This design was run with modified .lib files in place of the original ASAP7 PDK's. Gate delays, capacitances and power were changed (see the excerpt below), so these are not the results of the original ASAP7. The PDK's .lef, .gds and wire RC files are unchanged.

`src/rtl/mix_pkg.sv`:
```
// Shared types and constants for the MIX block-transfer controller.
// A MIX word is a sign bit (bit 30) above five 6-bit bytes.
package mix_pkg;

  localparam int WORD_W     = 31;
  localparam int ADDR_W     = 12;
  localparam int MEM_WORDS  = 4000;
  localparam int LEN_W      = 7;
  localparam int STARVE_LIM = 4;

  typedef logic [WORD_W-1:0] mixWord_t;
  typedef logic [ADDR_W-1:0] mixAddr_t;
  typedef logic [LEN_W-1:0]  mixLen_t;

  typedef enum logic [2:0] {
    IDLE,
    IN_WAIT,
    IN_WR,
    OUT_RD,
    OUT_LAT,
    OUT_SEND,
    FIN
  } dmaState_e;

  // One bit wider than an address so base+len near the top of memory cannot wrap.
  function automatic logic blockFits(mixAddr_t base, mixLen_t len);
    logic [ADDR_W:0] endAddr;
    endAddr = {1'b0, base} + {{(ADDR_W + 1 - LEN_W){1'b0}}, len};
    return endAddr <= (ADDR_W + 1)'(MEM_WORDS);
  endfunction

endpackage

```
`src/rtl/mix_io_dma_if.sv`:
```
// Signal bundle between the block-transfer controller and its surroundings:
// core control, CPU memory requests, the BRAM port and the device streams.
interface mix_io_dma_if;
  import mix_pkg::*;

  logic     start;
  logic     dir;
  mixAddr_t base;
  mixLen_t  len;
  logic     busy;
  logic     done;
  logic     err;

  logic     cpu_req;
  logic     cpu_we;
  mixAddr_t cpu_addr;
  mixWord_t cpu_wdata;
  logic     cpu_gnt;

  mixAddr_t mem_addr;
  logic     mem_we;
  mixWord_t mem_wdata;
  mixWord_t mem_rdata;

  logic     din_valid;
  mixWord_t din_data;
  logic     din_ready;

  logic     dout_valid;
  mixWord_t dout_data;
  logic     dout_ready;

  modport master (
    input  start, dir, base, len,
    output busy, done, err,
    input  cpu_req, cpu_we, cpu_addr, cpu_wdata,
    output cpu_gnt,
    output mem_addr, mem_we, mem_wdata,
    input  mem_rdata,
    input  din_valid, din_data,
    output din_ready,
    output dout_valid, dout_data,
    input  dout_ready
  );

  modport slave (
    output start, dir, base, len,
    input  busy, done, err,
    output cpu_req, cpu_we, cpu_addr, cpu_wdata,
    input  cpu_gnt,
    input  mem_addr, mem_we, mem_wdata,
    output mem_rdata,
    output din_valid, din_data,
    input  din_ready,
    input  dout_valid, dout_data,
    output dout_ready
  );

endinterface

```
`src/rtl/mix_mem_arb.sv`:
```
// Single memory port shared by the CPU and the transfer engine: the CPU wins
// by default, but the engine is forced a slot after STARVE_LIM denied cycles.
module mix_mem_arb
  import mix_pkg::*;
(
  input  logic     clk,
  input  logic     reset,
  input  logic     cpuReq,
  input  logic     cpuWe,
  input  mixAddr_t cpuAddr,
  input  mixWord_t cpuWdata,
  output logic     cpuGnt,
  input  logic     dmaNeed,
  input  logic     dmaWe,
  input  mixAddr_t dmaAddr,
  input  mixWord_t dmaWdata,
  output logic     dmaGnt,
  output mixAddr_t memAddr,
  output logic     memWe,
  output mixWord_t memWdata
);

  localparam int STARVE_W = $clog2(STARVE_LIM + 1);

  logic [STARVE_W-1:0] starveCnt;
  logic                forceDma;

  assign forceDma = dmaNeed && (starveCnt == STARVE_W'(STARVE_LIM));
  assign cpuGnt   = cpuReq && !forceDma;
  assign dmaGnt   = dmaNeed && !cpuGnt;

  // NOTE: state is updated with <= so every register samples pre-edge values;
  // blocking assignments here would make results depend on statement order.
  always_ff @(posedge clk) begin
    if (reset) begin
      starveCnt <= '0;
    end else if (dmaGnt) begin
      starveCnt <= '0;
    end else if (dmaNeed && !forceDma) begin
      starveCnt <= starveCnt + 1'b1;
    end
  end

  // NOTE: every output gets a default before the branches, so no path leaves
  // a signal unassigned and no latch is inferred.
  always_comb begin
    memAddr  = dmaAddr;
    memWdata = dmaWdata;
    memWe    = 1'b0;
    if (cpuGnt) begin
      memAddr  = cpuAddr;
      memWdata = cpuWdata;
      memWe    = cpuWe;
    end else if (dmaGnt) begin
      memWe = dmaWe;
    end
  end

endmodule

```
`src/rtl/mix_io_dma.sv`:
```
// Block-transfer controller for MIX IN/OUT: moves len words between memory
// starting at base and the device stream, one word at a time.
module mix_io_dma
  import mix_pkg::*;
(
  input  logic         clk,
  input  logic         reset,
  mix_io_dma_if.master bus
);

  dmaState_e state;
  dmaState_e stateNext;
  mixAddr_t  baseR;
  mixLen_t   lenR;
  mixLen_t   idx;
  mixWord_t  hold;
  mixWord_t  doutData;
  logic      errR;
  logic      zeroDone;

  logic      dmaNeed;
  logic      dmaWe;
  logic      dmaGnt;
  mixAddr_t  dmaAddr;
  logic      idxLast;
  logic      startOk;

  assign dmaNeed = (state == IN_WR) || (state == OUT_RD);
  assign dmaWe   = (state == IN_WR);
  assign dmaAddr = baseR + ADDR_W'(idx);
  assign idxLast = (idx + 1'b1) == lenR;
  assign startOk = bus.start && blockFits(bus.base, bus.len) && (bus.len != '0);

  mix_mem_arb uArb (
    .clk      (clk),
    .reset    (reset),
    .cpuReq   (bus.cpu_req),
    .cpuWe    (bus.cpu_we),
    .cpuAddr  (bus.cpu_addr),
    .cpuWdata (bus.cpu_wdata),
    .cpuGnt   (bus.cpu_gnt),
    .dmaNeed  (dmaNeed),
    .dmaWe    (dmaWe),
    .dmaAddr  (dmaAddr),
    .dmaWdata (hold),
    .dmaGnt   (dmaGnt),
    .memAddr  (bus.mem_addr),
    .memWe    (bus.mem_we),
    .memWdata (bus.mem_wdata)
  );

  always_comb begin
    stateNext = state;
    unique case (state)
      IDLE:     if (startOk) stateNext = bus.dir ? OUT_RD : IN_WAIT;
      IN_WAIT:  if (bus.din_valid) stateNext = IN_WR;
      IN_WR:    if (dmaGnt) stateNext = idxLast ? FIN : IN_WAIT;
      OUT_RD:   if (dmaGnt) stateNext = OUT_LAT;
      OUT_LAT:  stateNext = OUT_SEND;
      OUT_SEND: if (bus.dout_ready) stateNext = idxLast ? FIN : OUT_RD;
      FIN:      stateNext = IDLE;
      default:  stateNext = IDLE;
    endcase
  end

  always_ff @(posedge clk) begin
    if (reset) begin
      state    <= IDLE;
      baseR    <= '0;
      lenR     <= '0;
      idx      <= '0;
      doutData <= '0;
      errR     <= 1'b0;
      zeroDone <= 1'b0;
    end else begin
      state    <= stateNext;
      errR     <= 1'b0;
      zeroDone <= 1'b0;
      // A rejected or empty request still latches its arguments but never leaves IDLE.
      if (state == IDLE && bus.start) begin
        baseR    <= bus.base;
        lenR     <= bus.len;
        idx      <= '0;
        errR     <= !blockFits(bus.base, bus.len);
        zeroDone <= blockFits(bus.base, bus.len) && (bus.len == '0);
      end
      if ((state == IN_WR && dmaGnt) || (state == OUT_SEND && bus.dout_ready)) begin
        idx <= idx + 1'b1;
      end
      if (state == OUT_LAT) begin
        doutData <= bus.mem_rdata;
      end
    end
  end

  // NOTE: the holding register is pure datapath, only read after a handshake
  // has loaded it, so it is deliberately left out of reset.
  always_ff @(posedge clk) begin
    if (state == IN_WAIT && bus.din_valid) begin
      hold <= bus.din_data;
    end
  end

  assign bus.busy       = (state != IDLE);
  assign bus.done       = (state == FIN) || zeroDone;
  assign bus.err        = errR;
  assign bus.din_ready  = (state == IN_WAIT);
  assign bus.dout_valid = (state == OUT_SEND);
  assign bus.dout_data  = doutData;

endmodule

```
`src/flat_wrapper.sv`:
```
// flat-port wrapper written by rule: the top's interface ports become plain ports
module mix_io_dma_flat import mix_pkg::*;
  (clk, reset, bus_start, bus_dir, bus_base, bus_len, bus_busy, bus_done, bus_err, bus_cpu_req, bus_cpu_we, bus_cpu_addr, bus_cpu_wdata, bus_cpu_gnt, bus_mem_addr, bus_mem_we, bus_mem_wdata, bus_mem_rdata, bus_din_valid, bus_din_data, bus_din_ready, bus_dout_valid, bus_dout_data, bus_dout_ready);
  mix_io_dma_if bus_i ();
  input  logic clk;
  input  logic reset;
  input wire logic [$bits(bus_i.start)-1:0] bus_start;
  input wire logic [$bits(bus_i.dir)-1:0] bus_dir;
  input wire logic [$bits(bus_i.base)-1:0] bus_base;
  input wire logic [$bits(bus_i.len)-1:0] bus_len;
  output wire logic [$bits(bus_i.busy)-1:0] bus_busy;
  output wire logic [$bits(bus_i.done)-1:0] bus_done;
  output wire logic [$bits(bus_i.err)-1:0] bus_err;
  input wire logic [$bits(bus_i.cpu_req)-1:0] bus_cpu_req;
  input wire logic [$bits(bus_i.cpu_we)-1:0] bus_cpu_we;
  input wire logic [$bits(bus_i.cpu_addr)-1:0] bus_cpu_addr;
  input wire logic [$bits(bus_i.cpu_wdata)-1:0] bus_cpu_wdata;
  output wire logic [$bits(bus_i.cpu_gnt)-1:0] bus_cpu_gnt;
  output wire logic [$bits(bus_i.mem_addr)-1:0] bus_mem_addr;
  output wire logic [$bits(bus_i.mem_we)-1:0] bus_mem_we;
  output wire logic [$bits(bus_i.mem_wdata)-1:0] bus_mem_wdata;
  input wire logic [$bits(bus_i.mem_rdata)-1:0] bus_mem_rdata;
  input wire logic [$bits(bus_i.din_valid)-1:0] bus_din_valid;
  input wire logic [$bits(bus_i.din_data)-1:0] bus_din_data;
  output wire logic [$bits(bus_i.din_ready)-1:0] bus_din_ready;
  output wire logic [$bits(bus_i.dout_valid)-1:0] bus_dout_valid;
  output wire logic [$bits(bus_i.dout_data)-1:0] bus_dout_data;
  input wire logic [$bits(bus_i.dout_ready)-1:0] bus_dout_ready;
  assign bus_i.start = bus_start;
  assign bus_i.dir = bus_dir;
  assign bus_i.base = bus_base;
  assign bus_i.len = bus_len;
  assign bus_busy = bus_i.busy;
  assign bus_done = bus_i.done;
  assign bus_err = bus_i.err;
  assign bus_i.cpu_req = bus_cpu_req;
  assign bus_i.cpu_we = bus_cpu_we;
  assign bus_i.cpu_addr = bus_cpu_addr;
  assign bus_i.cpu_wdata = bus_cpu_wdata;
  assign bus_cpu_gnt = bus_i.cpu_gnt;
  assign bus_mem_addr = bus_i.mem_addr;
  assign bus_mem_we = bus_i.mem_we;
  assign bus_mem_wdata = bus_i.mem_wdata;
  assign bus_i.mem_rdata = bus_mem_rdata;
  assign bus_i.din_valid = bus_din_valid;
  assign bus_i.din_data = bus_din_data;
  assign bus_din_ready = bus_i.din_ready;
  assign bus_dout_valid = bus_i.dout_valid;
  assign bus_dout_data = bus_i.dout_data;
  assign bus_i.dout_ready = bus_dout_ready;
  mix_io_dma u_core (.clk(clk), .reset(reset), .bus(bus_i));
endmodule
```
`config.mk`:
```
export PLATFORM = asap7
export DESIGN_NAME = mix_io_dma_flat
export DESIGN_NICKNAME = d
export VERILOG_FILES = /design/src/rtl/mix_pkg.sv /design/src/rtl/mix_io_dma_if.sv /design/src/rtl/mix_mem_arb.sv /design/src/rtl/mix_io_dma.sv /design/src/flat_wrapper.sv
export SDC_FILE = /design/constraint.sdc
export NUM_CORES = 1
export LEC_CHECK = 0
export BC_NLDM_LIB_FILES = /design/modified/asap7sc7p5t_AO_RVT_FF_nldm_211120.lib /design/modified/asap7sc7p5t_INVBUF_RVT_FF_nldm_220122.lib /design/modified/asap7sc7p5t_OA_RVT_FF_nldm_211120.lib /design/modified/asap7sc7p5t_SIMPLE_RVT_FF_nldm_211120.lib /design/modified/asap7sc7p5t_SEQ_RVT_FF_nldm_220123.lib
export BUFFER_PORTS_ARGS = -buffer_cell BUFx2_ASAP7_75t_R
export CAP_MARGIN = 20
export CORE_MARGIN = 0.5
export CORE_UTILIZATION = 45
export CORNER = BC
export DETAILED_ROUTE_END_ITERATION = 6
export MAX_ROUTING_LAYER = M5
export PLACE_DENSITY = 0.84
export SLEW_MARGIN = 0
export SYNTH_ARGS = -nofsm -noshare
export SYNTH_HDL_FRONTEND = slang
export SYNTH_SLANG_ARGS = --single-unit
```
`constraint.sdc`:
```
# times in ps, capacitances in fF
create_clock -name clk -period 1190 [get_ports clk]
set_input_delay 238 -clock clk [delete_from_list [all_inputs] [get_ports clk]]
set_output_delay 238 -clock clk [all_outputs]
set_load 0.5 [all_outputs]
```
`asap7_excerpts/config.mk`:
```
# From asap7/config.mk (excerpt)
# A value set with ?= is a default, which the design's own settings replace.
export DONT_USE_CELLS          = *x1p*_ASAP7* *xp*_ASAP7*
export DONT_USE_CELLS          += SDF* ICG*
export IO_PLACER_H             ?= M4
export IO_PLACER_V             ?= M5
export MIN_ROUTING_LAYER       ?= M2
export MIN_CLK_ROUTING_LAYER   ?= M4
export MAX_ROUTING_LAYER       ?= M7
```
`asap7_excerpts/tech.lef`:
```
# From asap7/lef/asap7_tech_1x_201209.lef (excerpt)
LAYER M2
  TYPE ROUTING ;
  DIRECTION HORIZONTAL ;
  WIDTH 0.018 ;
  PITCH 0.045 0.036 ;
END M2
LAYER M3
  TYPE ROUTING ;
  DIRECTION VERTICAL ;
  PITCH 0.036 ;
  WIDTH 0.018 ;
END M3
LAYER M4
  TYPE ROUTING ;
  DIRECTION HORIZONTAL ;
  PITCH 0.048 ;
  WIDTH 0.024 ;
END M4
LAYER M5
  TYPE ROUTING ;
  DIRECTION VERTICAL ;
  PITCH 0.048 ;
  WIDTH 0.024 ;
END M5
LAYER M6
  TYPE ROUTING ;
  DIRECTION HORIZONTAL ;
  PITCH 0.064 ;
  WIDTH 0.032 ;
END M6
LAYER M7
  TYPE ROUTING ;
  DIRECTION VERTICAL ;
  PITCH 0.064 ;
  WIDTH 0.032 ;
  TYPE ROUTING ;
  DIRECTION VERTICAL ;
END M7
# From asap7/lef/asap7sc7p5t_28_R_1x_220121a.lef (excerpt)
SITE asap7sc7p5t
  CLASS CORE ;
  SIZE 0.054 BY 0.270 ;
END asap7sc7p5t
```
`asap7_excerpts/setRC.tcl`:
```
# From asap7/setRC.tcl (excerpt)
# Resistance in kohm and capacitance in fF, per um of wire. Final timing uses extracted values instead.
set_layer_rc -layer M2 -resistance 4.62311E-02 -capacitance 1.84542E-01
set_layer_rc -layer M3 -resistance 3.63251E-02 -capacitance 1.53955E-01
set_layer_rc -layer M4 -resistance 2.03083E-02 -capacitance 1.89434E-01
set_layer_rc -layer M5 -resistance 1.93005E-02 -capacitance 1.71593E-01
set_layer_rc -layer M6 -resistance 1.18619E-02 -capacitance 1.76146E-01
set_layer_rc -layer M7 -resistance 1.25311E-02 -capacitance 1.47030E-01
set_wire_rc -signal -resistance 3.23151E-02 -capacitance 1.73323E-01
set_wire_rc -clock -resistance 5.13971E-02 -capacitance 1.44549E-01
```
`asap7_excerpts/modified/cells.lib`:
```
/* Modified .lib (not the original ASAP7 values) */
/* Excerpt of the modified library that the flow read. Cells: for some kinds of gate, the type with
   the most total area after synthesis of the first run. It also covers part of the worst setup path
   after synthesis of the first run. Some of that path's arcs have their delay table, with only the
   index points near the path's slews and loads. Of an arc's conditions, only those that set its
   delay on the path are kept. The other tables are samples, cut to their first index points. Units
   and nominal conditions, the same in each file, are given once. Everything else is left out. */
/* /design/modified/asap7sc7p5t_AO_RVT_FF_nldm_211120.lib (modified) */
library (asap7sc7p5t_AO_RVT_FF_nldm_211120) {
  delay_model : table_lookup;
  capacitive_load_unit (1,ff);
  leakage_power_unit : "1pW";
  time_unit : "1ps";
  voltage_unit : "1V";
  nom_voltage : 0.77;
  lu_table_template (delay_template_7x7_x1) {
    variable_1 : input_net_transition;
    variable_2 : total_output_net_capacitance;
  }
  power_lut_template (power_template_7x7_x1) {
    variable_1 : input_transition_time;
    variable_2 : total_output_net_capacitance;
  }
  cell (AO21x1_ASAP7_75t_R) {
    area : 0.08748;
    leakage_power () {
      value : 167.311;
    }
    pin (Y) {
      direction : output;
      function : "(A1 * A2) + (B)";
      timing () {
        related_pin : "B";
        timing_sense : positive_unate;
        timing_type : combinational;
        when : "(!A1 * A2)";
        cell_fall (delay_template_7x7_x1) {
          index_1 ("10, 20, 40");
          index_2 ("0.72, 1.44");
          values ( \
            "15.9397, 18.1025", \
            "18.0074, 20.1917", \
            "21.2004, 23.4681" \
          );
        }
      }
      internal_power () {
        related_pin : "B";
        when : "(!A1 * !A2)";
        rise_power (power_template_7x7_x1) {
          index_1 ("5, 10, 20");
          index_2 ("0.72, 1.44, 2.88");
          values ( \
            "0.113352, 0.118685, 0.12331", \
            "0.10791, 0.112298, 0.117084", \
            "0.104723, 0.1087, 0.113755" \
          );
        }
      }
    }
    pin (A1) {
      direction : input;
      capacitance : 0.75641;
      rise_capacitance : 0.75641;
      fall_capacitance : 0.746148;
    }
    pin (A2) {
      direction : input;
      capacitance : 0.773691;
      rise_capacitance : 0.773691;
      fall_capacitance : 0.773481;
    }
    pin (B) {
      direction : input;
      capacitance : 0.774045;
      rise_capacitance : 0.764718;
      fall_capacitance : 0.774045;
    }
  }
}
/* /design/modified/asap7sc7p5t_INVBUF_RVT_FF_nldm_220122.lib (modified) */
library (asap7sc7p5t_INVBUF_RVT_FF_nldm_211120) {
  lu_table_template (delay_template_7x7_x1) {
    variable_1 : input_net_transition;
    variable_2 : total_output_net_capacitance;
  }
  cell (BUFx2_ASAP7_75t_R) {
    area : 0.0729;
    leakage_power () {
      value : 166.129;
    }
    pin (Y) {
      direction : output;
      function : "A";
    }
    pin (A) {
      direction : input;
      capacitance : 0.634746;
      rise_capacitance : 0.634746;
      fall_capacitance : 0.634377;
    }
  }
  cell (BUFx4f_ASAP7_75t_R) {
    area : 0.11664;
    pin (Y) {
      direction : output;
      function : "A";
      timing () {
        related_pin : "A";
        timing_sense : positive_unate;
        timing_type : combinational;
        cell_fall (delay_template_7x7_x1) {
          index_1 ("10, 20");
          index_2 ("2.88, 5.76, 11.52");
          values ( \
            "13.0548, 15.028, 18.4189", \
            "15.8092, 17.743, 21.1473" \
          );
        }
      }
    }
    pin (A) {
      direction : input;
      capacitance : 1.19895;
      rise_capacitance : 1.19895;
      fall_capacitance : 1.19833;
    }
  }
  cell (INVx1_ASAP7_75t_R) {
    area : 0.04374;
    leakage_power () {
      value : 48.272;
    }
    pin (Y) {
      direction : output;
      function : "!A";
      timing () {
        related_pin : "A";
        timing_sense : negative_unate;
        timing_type : combinational;
        cell_rise (delay_template_7x7_x1) {
          index_1 ("10, 20, 40");
          index_2 ("1.44, 2.88, 5.76");
          values ( \
            "9.03558, 12.9658, 20.7934", \
            "11.9012, 16.5565, 24.3882", \
            "15.8478, 22.0839, 31.5269" \
          );
        }
      }
    }
    pin (A) {
      direction : input;
      capacitance : 0.936691;
      rise_capacitance : 0.936639;
      fall_capacitance : 0.936691;
    }
  }
}
/* /design/modified/asap7sc7p5t_OA_RVT_FF_nldm_211120.lib (modified) */
library (asap7sc7p5t_OA_RVT_FF_nldm_211120) {
  lu_table_template (delay_template_7x7_x1) {
    variable_1 : input_net_transition;
    variable_2 : total_output_net_capacitance;
  }
  power_lut_template (power_template_7x7_x1) {
    variable_1 : input_transition_time;
    variable_2 : total_output_net_capacitance;
  }
  cell (OA211x2_ASAP7_75t_R) {
    area : 0.11664;
    leakage_power () {
      value : 251.602;
    }
    pin (Y) {
      direction : output;
      function : "(A1 * B * C) + (A2 * B * C)";
      timing () {
        related_pin : "A1";
        timing_sense : positive_unate;
        timing_type : combinational;
        cell_rise (delay_template_7x7_x1) {
          index_1 ("5, 10, 20");
          index_2 ("1.44, 2.88, 5.76");
          values ( \
            "19.5526, 22.4659, 27.2777", \
            "20.9865, 23.8032, 28.638", \
            "23.7472, 26.6323, 31.449" \
          );
        }
      }
      internal_power () {
        related_pin : "C";
        when : "(!A1 * A2 * B)";
        rise_power (power_template_7x7_x1) {
          index_1 ("5, 10");
          index_2 ("1.44, 2.88, 5.76");
          values ( \
            "0.20559, 0.210965, 0.219237", \
            "0.203684, 0.208876, 0.21722" \
          );
        }
      }
    }
    pin (A1) {
      direction : input;
      capacitance : 0.719751;
      rise_capacitance : 0.71373;
      fall_capacitance : 0.719751;
    }
    pin (A2) {
      direction : input;
      capacitance : 0.758657;
      rise_capacitance : 0.758189;
      fall_capacitance : 0.758657;
    }
    pin (B) {
      direction : input;
      capacitance : 0.581233;
      rise_capacitance : 0.581233;
      fall_capacitance : 0.572287;
    }
    pin (C) {
      direction : input;
      capacitance : 0.594857;
      rise_capacitance : 0.594857;
      fall_capacitance : 0.584059;
    }
  }
}
/* /design/modified/asap7sc7p5t_SIMPLE_RVT_FF_nldm_211120.lib (modified) */
library (asap7sc7p5t_SIMPLE_RVT_FF_nldm_250407) {
  lu_table_template (delay_template_7x7) {
    variable_1 : input_net_transition;
    variable_2 : total_output_net_capacitance;
  }
  cell (AND3x1_ASAP7_75t_R) {
    area : 0.08748;
    cell_leakage_power : 114.134;
    leakage_power () {
      value : 114.134;
    }
    pin (Y) {
      direction : output;
      function : "(A * B * C)";
      timing () {
        related_pin : "A";
        timing_sense : positive_unate;
        timing_type : combinational;
        cell_rise (delay_template_7x7) {
          index_1 ("5, 10");
          index_2 ("0.72, 1.44");
          values ( \
            "13.4689, 15.6579", \
            "14.5427, 16.7195" \
          );
        }
      }
    }
    pin (A) {
      direction : input;
      capacitance : 0.679455;
      rise_capacitance : 0.678519;
      fall_capacitance : 0.679455;
    }
    pin (B) {
      direction : input;
      capacitance : 0.636945;
      rise_capacitance : 0.636945;
      fall_capacitance : 0.625327;
    }
    pin (C) {
      direction : input;
      capacitance : 0.671234;
      rise_capacitance : 0.671234;
      fall_capacitance : 0.658817;
    }
  }
  cell (FAx1_ASAP7_75t_R) {
    area : 0.20412;
    pin (CON) {
      direction : output;
      function : "(!A * !B) + (!A * !CI) + (!B * !CI)";
      timing () {
        related_pin : "A";
        timing_sense : negative_unate;
        timing_type : combinational;
        when : "(!B * CI)";
        cell_fall (delay_template_7x7) {
          index_1 ("20, 40");
          index_2 ("1.44, 2.88, 5.76");
          values ( \
            "21.9294, 29.3803, 44.1893", \
            "25.8843, 34.0747, 49.1998" \
          );
        }
      }
    }
    pin (SN) {
      direction : output;
      function : "(A * B * !CI) + (A * !B * CI) + (!A * B * CI) + (!A * !B * !CI)";
    }
    pin (A) {
      direction : input;
      capacitance : 2.69713;
      rise_capacitance : 2.69713;
      fall_capacitance : 2.69465;
    }
    pin (B) {
      direction : input;
      capacitance : 2.95941;
      rise_capacitance : 2.9551;
      fall_capacitance : 2.95941;
    }
    pin (CI) {
      direction : input;
      capacitance : 2.1797;
      rise_capacitance : 2.17673;
      fall_capacitance : 2.1797;
    }
  }
  cell (MAJx2_ASAP7_75t_R) {
    area : 0.13122;
    cell_leakage_power : 244.909;
    leakage_power () {
      value : 244.909;
    }
    pin (Y) {
      direction : output;
      function : "(A * B) + (A * C) + (B * C)";
    }
    pin (A) {
      direction : input;
      capacitance : 0.871317;
      rise_capacitance : 0.871317;
      fall_capacitance : 0.870914;
    }
    pin (B) {
      direction : input;
      capacitance : 1.65092;
      rise_capacitance : 1.63634;
      fall_capacitance : 1.65092;
    }
    pin (C) {
      direction : input;
      capacitance : 1.42172;
      rise_capacitance : 1.41835;
      fall_capacitance : 1.42172;
    }
  }
  cell (NAND2x1_ASAP7_75t_R) {
    area : 0.08748;
    cell_leakage_power : 136.553;
    leakage_power () {
      value : 136.553;
    }
    pin (Y) {
      direction : output;
      function : "(!A) + (!B)";
      timing () {
        related_pin : "A";
        timing_sense : negative_unate;
        timing_type : combinational;
        cell_rise (delay_template_7x7) {
          index_1 ("5, 10");
          index_2 ("0.72, 1.44, 2.88");
          values ( \
            "11.3222, 14.2455, 19.928", \
            "13.7152, 16.656, 22.3771" \
          );
        }
      }
    }
    pin (A) {
      direction : input;
      capacitance : 1.18688;
      rise_capacitance : 1.18688;
      fall_capacitance : 1.14984;
    }
    pin (B) {
      direction : input;
      capacitance : 1.1886;
      rise_capacitance : 1.18683;
      fall_capacitance : 1.1886;
    }
  }
  cell (NOR2x1_ASAP7_75t_R) {
    area : 0.08748;
    cell_leakage_power : 112.847;
    leakage_power () {
      value : 112.847;
    }
    pin (Y) {
      direction : output;
      function : "(!A * !B)";
      timing () {
        related_pin : "B";
        timing_sense : negative_unate;
        timing_type : combinational;
        cell_rise (delay_template_7x7) {
          index_1 ("10, 20");
          index_2 ("0.72, 1.44, 2.88, 5.76");
          values ( \
            "6.8362, 8.76999, 12.3185, 19.253", \
            "8.48044, 11.0693, 15.2226, 22.1915" \
          );
        }
      }
    }
    pin (A) {
      direction : input;
      capacitance : 1.52522;
      rise_capacitance : 1.47385;
      fall_capacitance : 1.52522;
    }
    pin (B) {
      direction : input;
      capacitance : 1.54587;
      rise_capacitance : 1.54587;
      fall_capacitance : 1.54312;
    }
  }
  cell (OR3x1_ASAP7_75t_R) {
    area : 0.08748;
    cell_leakage_power : 139.061;
    leakage_power () {
      value : 139.061;
    }
    pin (Y) {
      direction : output;
      function : "(A) + (B) + (C)";
      timing () {
        related_pin : "C";
        timing_sense : positive_unate;
        timing_type : combinational;
        cell_fall (delay_template_7x7) {
          index_1 ("20, 40, 80, 160");
          index_2 ("1.44, 2.88");
          values ( \
            "23.1472, 27.1092", \
            "25.5982, 29.6745", \
            "29.4022, 33.5987", \
            "35.8053, 40.2075" \
          );
        }
      }
    }
    pin (A) {
      direction : input;
      capacitance : 0.804045;
      rise_capacitance : 0.804045;
      fall_capacitance : 0.802534;
    }
    pin (B) {
      direction : input;
      capacitance : 0.75422;
      rise_capacitance : 0.739796;
      fall_capacitance : 0.75422;
    }
    pin (C) {
      direction : input;
      capacitance : 0.79491;
      rise_capacitance : 0.77879;
      fall_capacitance : 0.79491;
    }
  }
  cell (XNOR2x2_ASAP7_75t_R) {
    area : 0.16038;
    cell_leakage_power : 285.575;
    leakage_power () {
      value : 285.575;
    }
    pin (Y) {
      direction : output;
      function : "(A * B) + (!A * !B)";
    }
    pin (A) {
      direction : input;
      capacitance : 1.4502;
      rise_capacitance : 1.44161;
      fall_capacitance : 1.4502;
    }
    pin (B) {
      direction : input;
      capacitance : 1.35922;
      rise_capacitance : 1.35922;
      fall_capacitance : 1.23041;
    }
  }
  cell (XOR2x2_ASAP7_75t_R) {
    area : 0.16038;
    pin (Y) {
      direction : output;
      function : "(A * !B) + (!A * B)";
      timing () {
        related_pin : "B";
        timing_sense : non_unate;
        timing_type : combinational;
        cell_rise (delay_template_7x7) {
          index_1 ("10, 20");
          index_2 ("1.44, 2.88");
          values ( \
            "30.7244, 33.9015", \
            "34.3063, 37.4806" \
          );
        }
      }
    }
    pin (A) {
      direction : input;
      capacitance : 1.33441;
      rise_capacitance : 1.23108;
      fall_capacitance : 1.33441;
    }
    pin (B) {
      direction : input;
      capacitance : 1.44953;
      rise_capacitance : 1.44953;
      fall_capacitance : 1.44077;
    }
  }
}
/* /design/modified/asap7sc7p5t_SEQ_RVT_FF_nldm_220123.lib (modified) */
library (asap7sc7p5t_SEQ_RVT_FF_nldm_220123) {
  lu_table_template (delay_template_7x7) {
    variable_1 : input_net_transition;
    variable_2 : total_output_net_capacitance;
  }
  power_lut_template (passive_power_template_7x1) {
    variable_1 : input_transition_time;
  }
  cell (DFFHQNx1_ASAP7_75t_R) {
    area : 0.2916;
    leakage_power () {
      value : 292.354;
    }
    pin (QN) {
      direction : output;
      function : "IQN";
      timing () {
        related_pin : "CLK";
        timing_sense : non_unate;
        timing_type : rising_edge;
        cell_fall (delay_template_7x7) {
          index_1 ("5, 10");
          index_2 ("0.72, 1.44, 2.88");
          values ( \
            "38.9874, 43.3047, 50.2943", \
            "40.8327, 45.1537, 52.1449" \
          );
        }
      }
    }
    pin (CLK) {
      direction : input;
      capacitance : 0.642072;
      rise_capacitance : 0.636462;
      fall_capacitance : 0.642072;
      internal_power () {
        when : "(!D * !QN)";
        fall_power (passive_power_template_7x1) {
          index_1 ("5, 10");
          values ( \
            "0.671543, 0.666122" \
          );
        }
      }
    }
    pin (D) {
      direction : input;
      capacitance : 0.76426;
      rise_capacitance : 0.76426;
      fall_capacitance : 0.761685;
    }
    ff (IQN,IQNN) {
      clocked_on : "CLK";
      next_state : "!D";
    }
  }
}
```
(results with the modified .lib)
Word-level counts from Yosys, hierarchy flattened
Cells that the tools add are included.
W data, S select, Z words.

cells by class
  $add $sub $neg = 4
  order comparisons = 1
  equal/unequal tests = 13
  multiplexer cells = 15
  bitwise logic cells = 1
  reductions and logical operators = 25

operators by type and width
  kind                    count
  $mux W31                1
  $mux W3                 7
  $pmux W3 S6             1
  $mux W7                 2
  $add A12 B7 Y13         1
  $le A13 B12 Y1 const B  1
  $add A12 B7 Y12         1
  $eq A3 B3 Y1 const B    4
  $mux W12                1
  $logic_and A1 B1 Y1     11
  $ne A2 B1 Y1 const B    4
  $add A7 B1 Y7 const B   1
  $eq A7 B7 Y1            1
  $logic_not A7 Y1        1
  $reduce_bool A7 Y1      1
  $eq A3 B2 Y1 const B    2
  $reduce_and A5 Y1       1
  $reduce_or A2 Y1        2
  $add A3 B1 Y3 const B   1
  $eq A3 B1 Y1 const B    1
  $logic_not A1 Y1        3
  $logic_not A3 Y1        1
  $logic_or A1 B1 Y1      3
  $reduce_bool A3 Y1      1
  other kinds (5)         6

word-level totals
  register bits = 96
  input bits = 132
  output and inout bits = 81

Depth between registers and ports, before layout
Gate-level depths: netlist of the first run.

  word-level depth = 10
  mapped depth = 15

Cells and area by module
A second synthesis of the first run with hierarchy kept.

unflattened totals
  cell total of the unflattened synthesis = 682
  area, all modules = 82.129 um^2

by module, submodules not included
  module       instances  cells each  area an instance (um^2)
  mix_io_dma   1          558         70.451
  mix_mem_arb  1          124         11.679

Worst setup path after synthesis of the first run
OpenSTA, ideal clock, no wires.

  path kind = register -> output
  start = register u_core.idx[1]
  end = output port bus_mem_addr[11]
  data arrival time = 384.3 ps
  data required time = 952.0 ps
  slack = 567.7 ps
  cell stages (with the launch flop) = 16
  cells stage by stage = DFFHQNx1 BUFx4f INVx1 FAx1 MAJx2 MAJx2 MAJx2 MAJx2 INVx1 FAx1 OR3x1 OR2x2 NOR2x1 XOR2x2 NOR2x1 AO21x1

between the ends
  word-level cells in the longest chain between the ends = 2

RTL lines
  element                 line                source
  start, declared         mix_io_dma.sv:15    mixLen_t idx;
  start signal, assigned  mix_io_dma.sv:88    idx <= idx + 1'b1;
  $add A12 B7 Y12         mix_io_dma.sv:30    assign dmaAddr = baseR + ADDR_W'(idx);
  $mux W12                mix_mem_arb.sv:50   if (cpuGnt) begin
  end, declared           flat_wrapper.sv:19  output wire logic [$bits(bus_i.mem_addr)-1:0] bus_mem_addr;

Every way passes these cells.

Worst setup path in the final report of the first run
  start = input port bus_cpu_req
  end = output port bus_mem_wdata[6]

between the ends
  word-level cells in the longest chain between the ends = 2

RTL lines
  element              line                source
  start, declared      flat_wrapper.sv:14  input wire logic [$bits(bus_i.cpu_req)-1:0] bus_cpu_req;
  $logic_and A1 B1 Y1  mix_mem_arb.sv:29   assign cpuGnt = cpuReq && !forceDma;
  $mux W31             mix_mem_arb.sv:50
  end, declared        flat_wrapper.sv:21  output wire logic [$bits(bus_i.mem_wdata)-1:0] bus_mem_wdata;

Every way passes these cells.

The excerpt's cells in the synthesized netlist of the first run
instances and area
  cell              count  total area (um^2)
  DFFHQNx1          96     27.994
  AO21x1            85     7.436
  OA211x2           57     6.648
  NOR2x1            72     6.299
  NAND2x1           62     5.424
  INVx1             67     2.931
  BUFx2             39     2.843
  XNOR2x2           10     1.604
  XOR2x2            10     1.604
  AND3x1            18     1.575
  OR3x1             15     1.312
  MAJx2             8      1.050
  FAx1              3      0.612
  BUFx4f            3      0.350
  other types (27)  96     10.673
  all cells         641    78.353

Worst setup path after synthesis of the first run, arc by arc
OpenSTA, ideal clock, no wires.

launch
  path kind = register -> output
  clock arrival at the launching flip-flop = 0.0 ps

arcs
  cell      pins       edge in and out  input transition (ps)  load capacitance (fF)  arc delay (ps)
  DFFHQNx1  CLK -> QN  rise -> fall     0.0                    1.20                   40.0
  BUFx4f    A -> Y     fall -> fall     19.2                   7.36                   18.5
  INVx1     A -> Y     fall -> rise     11.4                   4.21                   17.1
  FAx1      A -> CON   rise -> fall     28.0                   2.36                   28.4
  MAJx2     C -> Y     fall -> fall     42.6                   1.42                   34.7
  MAJx2     C -> Y     fall -> fall     11.4                   2.87                   29.9
  MAJx2     C -> Y     fall -> fall     16.6                   1.42                   28.3
  MAJx2     C -> Y     fall -> fall     12.1                   0.94                   25.8
  INVx1     A -> Y     fall -> rise     10.4                   2.18                   11.2
  FAx1      CI -> CON  rise -> fall     15.9                   3.67                   33.4
  OR3x1     C -> Y     fall -> fall     56.2                   2.52                   30.2
  OR2x2     B -> Y     fall -> fall     16.8                   3.61                   21.6
  NOR2x1    B -> Y     fall -> rise     12.8                   1.45                   9.4
  XOR2x2    B -> Y     rise -> rise     15.1                   1.55                   32.8
  NOR2x1    B -> Y     rise -> fall     11.5                   0.77                   7.0
  AO21x1    B -> Y     fall -> fall     13.5                   0.50                   16.0

end of the path
  data arrival time = 384.3 ps
  data required time = 952.0 ps
  slack = 567.7 ps

(results with the modified .lib)
==> impl_results.md, run 1 <==
* Status: complete, no violations
* GRT Util Overall at 12.3%
* Post_cts resized at 0
* Final worst path period share at between 60% and 70%
* Peak supply drop at 0.00117 V
* Mapped Area at roughly 80 µm²
* Reg area at 28.0 µm²
* Post-CTS Setup Bufs at 0
* Fill count at around 900
* Residual DRC at 0
* Fin crit period at 758 ps
* Setup-failing EPs final at 0
* Leak at about 120 nW
* Commonest non-fill, non-tap cell in the layout: BUFx2
* Routed len/inst at roughly 1.7 µm
* Die Wd at ~14 µm
* M3 routed WL at 666 µm
* Die ar. at slightly above 200 µm²
* Overflow left after global routing at 0
* Violation count after the first detailed-route iteration at roughly 160
* Finished Layout Cells at 922
* CP startpoint kind: input pin
* PortBufs at around 210
* Die height at between 10 and 15 µm
* Std-Cell Rows at 48
* Ys async rst share at 0%
* Main synth FF type: DFFHQNx1
* Compound-Gate Fraction of Synth Area at between 20% and 30%
* Num ports at 213
* Max-slew violations at 0
* Worst setup EP type: output pin
* CTS tree: built
* Synth Warn # at 1
* Pwr Total at around 0.48 mW
* Simple-gate share of the synthesized area at 24.5%
* Core ar. at approximately 170 µm²
* Multi-input logic area at ~44 µm²
* Syn nets at just under 800
* Dpl hpwl at ~1200 µm
* CTS H-tree lvls at 3
* Layout cell share with drive strength beyond 1 at 44.3%
* P&R area growth vs syn at 21.2%
* CTS sink count at 96
* Critical path data arrival time at 520 ps
* Placer Congestion at just over 0.6
* Adder-cell share of the synthesized area at 2.12%
* Number of hold violations in the final report at 0
* Cells after Synth at about 640
* Initial core utilization at approximately 46%
* CP Class: in -> out
* Cell area after layout at between 90 and 100 µm²
* Antenna-violating nets left at 0
* F_max at 1.32 GHz
* Worst slew pin tran at roughly 220 ps
* Placed insts at between 900 and 1000
* M4 wire length at ~180 µm
* Wire length on M2 at around 640 µm
* First-pass GRT wire length at 2460 µm
* Max cap viols at 0
* Register clock-pin slew on the reported worst setup and hold paths at ~21 ps
* Skew final at roughly 3.2 ps
* Drt pass-1 iters at 3
* Unrepaired setup endpoints after global routing: no
* #FFs+latches synth at 96
* Pwr Density at around 5000 nW/µm²
* Sequential fraction of the synthesis area at 35.7%
* DR vias/cell at 6.47
* HP Class: reg -> reg
* Xor-xnor portion of the synthesized cell area at 4.54%
* Final setup TNS at 0 ps
* Largest net degree at the start of global routing at 63
* Largest family of logic cells by synthesized area: compound AO/OA/AOI/OAI gates
* Avg Cell Area, Syn at 0.122 µm²
* Fin nets at between 900 and 1000
* Clock root cell: BUFx4
* Total Routed Length at between 1500 and 2000 µm
* Number of global-route vias before repair at approximately 5400
* Most frequent cells in the layout: BUFx2 (212), DFFHQNx1 (96), AO21x1 (85)
* Inserted Clock Buffers at 9
* Clock latency on the worst-skew pair at around 46 ps
* CP Max Fanout at 52
* Yosys cell types at between 40 and 50
* Slew margin rel. at a little under a third
* CTS Hold Buffers Added at 0
* Dpl cell area at approximately 93 µm²
* Diode count at 0
* Vias post-DR at ~6000
* Clk buf depth at 2
* WP data required at around 950 ps
## synth_stat cells (all sizes together) (2+ instances only)
master,number,area [µm²]
OA21,12,1.22
BUF,47,3.81
DFFHQN,96,28.0
MAJ,8,1.05
AOI21,10,1.17
FA,3,0.612
AND2,13,1.14
NAND3,2,0.321
AND4,5,0.525
XNOR2,11,1.78
OR2,14,1.22
AO32,3,0.350
AND3,18,1.57
XOR2,11,1.78
INV,68,2.99
NAND2,63,5.57
NOR2,72,6.30
AO21,86,7.54
OAI21,8,0.933
AO22,2,0.262
OR3,16,1.41
OA211,57,6.65
OR4,9,0.933
## kinds of logic after synthesis
group | after synthesis
simple gates | 213
compound gates | 184
buf+inv | 115
flops | 96
xor+xnor | 22
fa+ha+maj | 11
## worst max-delay path: stages
cell	delay (ps)
BUFx2	10
INVx1	9
AO21x1	47
INVx2	69
BUFx3	52
NOR2x1	20
AO21x1	19
BUFx2	12
## path summary, 6_finish.rpt
kind	slack (ps)	end	from	cells past startpoint
min reg2reg	57	u_core.uArb.starveCnt[2]	u_core.uArb.starveCnt[2]	2
max reg2reg	867	u_core.idx[2]	u_core.state[1]	8
max	432	bus_mem_wdata[6]	bus_cpu_req	8
min	57	u_core.uArb.starveCnt[2]	u_core.uArb.starveCnt[2]	2
## metrics by stage
step | utilization (%) | setup WS [ps] | hold WS [ps]
after floorplan | - | 568 | 53.2
after global placement | 54.7 | 447 | 54.8
after detailed placement | 54.9 | 441 | 54.9
after CTS | 55.8 | 441 | 56.8
after global routing | 55.8 | 423 | 58.0
final | 55.8 | 432 | 57.0
## registers in the layout (all words and copies together) (netlist names)
name	cells
u_core.uArb.starveCnt	3
u_core.baseR	12
u_core.idx	7
u_core.bus.dout_data	31
u_core.hold	31
u_core.zeroDone	1
u_core.bus.err	1
u_core.lenR	7
u_core.state	3
## cell type report
class / count / area share [%]
Clock buffer: 10 / 1.08
Timing Repair Buffer: 216 / 16.9
Tap cell: 96 / 2.95
Sequential cell: 96 / 29.5
Inverter: 68 / 3.16
Multi-Input combinational cell: 430 / 45.9
Clock inverter: 6 / 0.522
## layer usage
layer | global-route usage (%) | part of all wire, %
M2 | 22.9 | 40
M6 | - | 0
M3 | 16.7 | 42
M5 | 4.68 | 5.8
M7 | - | 0
M4 | 2.57 | 11
## power breakdown
group / total, mW / internal, mW / switching [mW]
Clock: 0.0682 / 0.0160 / 0.0522
Sequential: 0.212 / 0.170 / 0.0418
Combinational: 0.197 / 0.0978 / 0.0989
Total: 0.477 / 0.284 / 0.193
No activity file was read; power rests on OpenSTA's default activity.
==> inputs of run 2 (changes only) <==
- PLACE_DENSITY: 0.84 -> 0.87
- clock period: 1190 -> 616 ps (I/O delays scaled with it)
(results with the modified .lib)
==> run 2 against run 1 <==
  * Cell area rose by 0.80%
  * Sequential share of layout area fell by 0.22 points
  * First-iteration DRC count grew 14%
  * Clock skew barely moved
  * Via count increased by 1.3%
  * Sequential power is 93% higher
  * Global-route usage is 0.14 points higher
  * Largest cell class unchanged
  * Largest power group unchanged
==> impl_results.md, run 2 (synthesized netlist as in run 1, its figures left out) <==
* Int Pwr at around 0.56 mW
* Clock latency on the worst-skew pair at about 45 ps
* Fin nets at 960
* Number of hold violations in the final report at 0
* Antenna-violating nets left at 0
* Leak at 118 nW
* Wire length on M2 at 629 µm
* Max-slew violations at 0
* Final setup TNS at 0 ps
* Violation count after the first detailed-route iteration at between 150 and 200
* Peak supply drop at approximately 0.0021 V
* M3 routed WL at about 670 µm
* Clock root cell: BUFx4
* Pwr Total at 0.932 mW
* Worst slew pin tran at 221 ps
* Drt pass-1 iters at 3
* CP startpoint kind: flip-flop
* Slew margin rel. at between 30% and 40%
* Core ar. at around 170 µm²
* Final worst path period share at about 96%
* Number of global-route vias before repair at about 5700
* Placer Congestion at 0.590
* GRT Util Overall at between 10% and 20%
* CTS Hold Buffers Added at 0
* Sequential power share at ~44%
* Max cap viols at 0
* Dpl hpwl at 1250 µm
* Most frequent cells in the layout: BUFx2 (212), DFFHQNx1 (95), AO21x1 (85)
* CP Max Fanout at 5
* Pwr Density at ~9700 nW/µm²
* Total Routed Length at ~1600 µm
* DR vias/cell at around 6.5
* F_max at between 1.5 and 2 GHz
* Fin crit period at 589 ps
* Psw at 0.367 mW
* Layout cell share with drive strength beyond 1 at approximately 45%
* Die ar. at 201 µm²
* HP Class: reg -> reg
* Register clock-pin slew on the reported worst setup and hold paths at 21 ps
* Unrepaired setup endpoints after global routing: no
* CP Class: reg -> out
* Clk buf depth at 2
* Critical path data arrival time at roughly 470 ps
* Overflow left after global routing at 0
* Fill count at ~900
* CTS H-tree lvls at 3
* Commonest non-fill, non-tap cell in the layout: BUFx2
* Setup-failing EPs final at 0
* Vias post-DR at slightly above 6000
* Num ports at 213
* CTS sink count at 96
* Worst setup EP type: output pin
* Comb pwr share at around two fifths
* Die height at 14.2 µm
* PortBufs at between 200 and 250
* First-pass GRT wire length at 2500 µm
* Die Wd at around 14 µm
* Inserted Clock Buffers at 9
* Net Sw Frac at ~40%
* Initial core utilization at roughly 46%
* Diode count at 0
* Skew final at 3.13 ps
* Hold slack at 55.8 ps
* Status: complete, no violations
* WP data required at between 400 and 500 ps
* CTS tree: built
* Std-Cell Rows at between 40 and 50
* M4 wire length at between 200 and 250 µm
* Residual DRC at 0
* P&R area growth vs syn at 22.1%
* Clock network power share at ~15%
* Routed len/inst at between 1.5 and 2 µm
* Largest net degree at the start of global routing at between 60 and 70
==> run 2: changes by cell type in the layout (fill, tap and decap cells not counted), sizes merged <==
cell / change
BUF: +6
INV: -2
==> run 2: worst max-delay path, cell delays in order (launching register included) <==
cell and delay, ps:
DFFHQNx2 63, INVx1 24, FAx1 30, MAJx2 35
MAJx2 30, MAJx2 29, MAJx2 26, INVx1 12
FAx1 35, OR3x1 31, OR2x2 22, NOR2x1 10
XOR2x2 33, NOR2x1 7, AO21x1 18, BUFx2 12
==> run 2: path summary, 6_finish.rpt <==
check,from,to,slack [ps],cells past startpoint
worst max-delay path,u_core.idx[1],bus_mem_addr[11],27,15
worst min-delay path,u_core.uArb.starveCnt[2],u_core.uArb.starveCnt[2],56,2
worst max register to register,u_core.state[1],u_core.idx[2],297,8
worst min register to register,u_core.uArb.starveCnt[2],u_core.uArb.starveCnt[2],56,2
==> run 2: cell type report <==
type,count,area [µm²],share of cell area (%)
multi-input combinational,430,43.6,45.5
tap,96,2.80,2.93
inverter,68,3.00,3.14
sequential,96,28.0,29.3
clock inverter,4,0.277,0.290
clock buffer,12,1.57,1.65
timing repair buffer,220,16.4,17.2
==> run 2: repair_timing <==
| action | 4_1_cts | 5_1_grt |
|---|---|---|
| setup buffers | 0 | 2 |
| gates resized for setup | 0 | 1 |
| endpoints found under the setup margin | 0 | 1 |
==> run 2: metal layers <==
metal | GRT usage (%) | share of wire, % | up-vias
M1 | - | - | 2502
M2 | 23.4 | 39 | 3039
M3 | 16.9 | 42 | 410
M4 | 2.45 | 13 | 94
M5 | 4.49 | 5.8 | 0
M6 | - | 0 | 0
M7 | - | 0 | -
==> run 2: power groups by stage <==
stage | sequential (mW) | clock (mW) | combinational, mW
3_3_place_gp | 0.417 | 0 | 0.378
4_1_cts | 0.408 | 0.144 | 0.383
3_5_place_dp | 0.418 | 0 | 0.382
2_1_floorplan | 0.407 | 0 | 0.316
5_1_grt | 0.413 | 0.151 | 0.401
6_report | 0.409 | 0.141 | 0.382
==> run 2: stage by stage <==
stage | cells | setup slack [ps] | util (%) | area (µm²)
after floorplan | 641 | 109 | - | 78.4
after global placement | 907 | 61.8 | 54.9 | 93.3
after global routing | 926 | 9.16 | 56.3 | 95.7
after CTS | 924 | 5.01 | 56.2 | 95.5
after detailed placement | 908 | 57.9 | 55.1 | 93.6
final | 926 | 26.8 | 56.3 | 95.7
==> inputs of run 3 (changes only) <==
- CORE_ASPECT_RATIO: unset -> 1.75
- GPL_ROUTABILITY_DRIVEN: unset -> 1
- MAX_ROUTING_LAYER: M5 -> unset
(results with the modified .lib)
==> run 3 against run 2 <==
  * Clock power increased by 14%
  * Non-clock buffer count unchanged
  * Critical path depth increased by 1
==> impl_results.md, run 3 (synthesized netlist as in run 1, its figures left out) <==
* Pwr Density at roughly 10000 nW/µm²
* Comb pwr share at 40.5%
* CP startpoint kind: flip-flop
* Number of global-route vias before repair at between 5000 and 6000
* Die Wd at approximately 11 µm
* Total Routed Length at between 1500 and 2000 µm
* Net Sw Frac at 38.9%
* Final WS setup at between 20 and 30 ps
* Fin crit period at just under 600 ps
* HP Class: reg -> reg
* CP Cell Sequence: BUFx3 > INVx1 > FAx1 > MAJx2 > MAJx2 > MAJx2 > MAJx2 > INVx1 > FAx1 > OR3x1 > OR2x2 > NOR2x1 > XOR2x2 > NOR2x1 > AO21x1 > BUFx2
* GRT Util Overall at about a tenth
* Multi-input logic area at roughly 44 µm²
* WP data required at a little under 500 ps
* Status: complete, no violations
* Post-CTS Setup Bufs at 0
* CP max stage delay at around 45 ps
* Die height at between 15 and 20 µm
* Leak at between 100 and 150 nW
* Slowest stage cell, crit path: DFFHQNx1
* Residual DRC at 0
* Initial core utilization at approximately 46%
* CTS sink count at 96
* CP Class: reg -> out
* Sequential power share at a little over two fifths
* F_max at 1.70 GHz
* Fill count at 876
* CTS H-tree lvls at 3
* Core ar. at between 150 and 200 µm²
* Psw at between 0.3 and 0.4 mW
* Die ar. at 203 µm²
* Skew final at 4.24 ps
* Pwr Total at 0.954 mW
* Reg area at about 28 µm²
* Slew margin rel. at 30.5%
* Final worst path period share at between 90 and 100%
* Layout cell share with drive strength beyond 1 at 44.6%
* Max cap viols at 0
* CP Max Fanout at 8
* Fin nets at 960
* Routed len/inst at between 1.5 and 2 µm
* Vias post-DR at ~6100
* Final setup TNS at 0 ps
* Antenna-violating nets left at 0
* Most used cell, CP: MAJx2
* Register clock-pin slew on the reported worst setup and hold paths at between 20 and 25 ps
* Critical path data arrival time at about 470 ps
* PortBufs at 212
* Number of hold violations in the final report at 0
* Diode count at 0
* Worst setup EP type: output pin
* Most frequent cells in the layout: BUFx2 (212), DFFHQNx1 (96), AO21x1 (85)
* Int Pwr at 0.582 mW
* Pre-CTS setup slack at a little over 80 ps
* CTS Hold Buffers Added at 0
* Clock root cell: BUFx4
* Post-layout util at 56.9%
* Unrepaired setup endpoints after global routing: no
* Overflow left after global routing at 0
* Drt pass-1 iters at 4
* CP delay by family, top: adder cells
* Std-Cell Rows at 64
* Commonest non-fill, non-tap cell in the layout: BUFx2
* Worst Path Buf+Inv at 4
* Setup-failing EPs final at 0
* Peak supply drop at ~0.0039 V
* Clock latency on the worst-skew pair at between 40 and 50 ps
* Clk buf depth at 2
* DR vias/cell at between 6 and 7
* First-pass GRT wire length at about 2600 µm
* Num ports at 213
* CTS tree: built
* Clock network power share at 16.9%
* Max-slew violations at 0
* Post_cts resized at 0
* Inserted Clock Buffers at 9
* Placer Congestion at roughly 0.55
* Dpl hpwl at roughly 1300 µm
* P&R area growth vs syn at 24.1%
* Violation count after the first detailed-route iteration at between 150 and 200
* Worst slew pin tran at approximately 220 ps
* Largest net degree at the start of global routing at 63
-- run 3: final cells by class --
class | instances | share of cell area (%)
Clock buffer | 13 | 2.08
Clock inverter | 3 | 0.285
Inverter | 68 | 3.09
Multi-Input combinational cell | 430 | 44.8
Sequential cell | 96 | 28.8
Tap cell | 128 | 3.84
Timing Repair Buffer | 220 | 17.1
-- run 3: per-layer routing --
metal / wire (µm) / global-route usage (%) / part of all wire (%)
M7: 0 / 0 / 0
M6: 0 / 0 / 0
M5: 161 / 6.31 / 10
M4: 120 / 2.45 / 7.5
M3: 819 / 20.3 / 51
M2: 503 / 17.8 / 31
-- run 3: worst paths after layout --
kind / slack, ps / start / depth (start not counted) / end
worst max-delay path: 26 / u_core.idx[1] / 16 / bus_mem_addr[11]
worst min-delay path: 56 / u_core.hold[5] / 2 / u_core.hold[5]
worst max register to register: 294 / u_core.state[1] / 8 / u_core.idx[2]
worst min register to register: 56 / u_core.hold[5] / 2 / u_core.hold[5]
-- run 3: stage by stage --
stage | std cells | hold WS, ps | cell area, µm²
2_1_floorplan | 641 | 53.2 | 78.4
3_3_place_gp | 940 | 55.7 | 94.3
3_5_place_dp | 942 | 55.3 | 94.9
4_1_cts | 958 | 55.8 | 97.2
5_1_grt | 958 | 58.3 | 97.2
6_report | 958 | 56.4 | 97.2
-- run 3: power by group through the flow --
stage	registers (mW)	logic, mW	clock network (mW)
floorplan	0.407	0.316	0
global placement	0.415	0.380	0
detailed placement	0.416	0.386	0
CTS	0.407	0.387	0.163
global route	0.411	0.404	0.170
finish	0.406	0.386	0.161
-- run 3: worst min-delay path, stage by stage, from the launching register on --
cell      delay (ps)
DFFHQNx1          46
INVx1             10
OA21x2            18
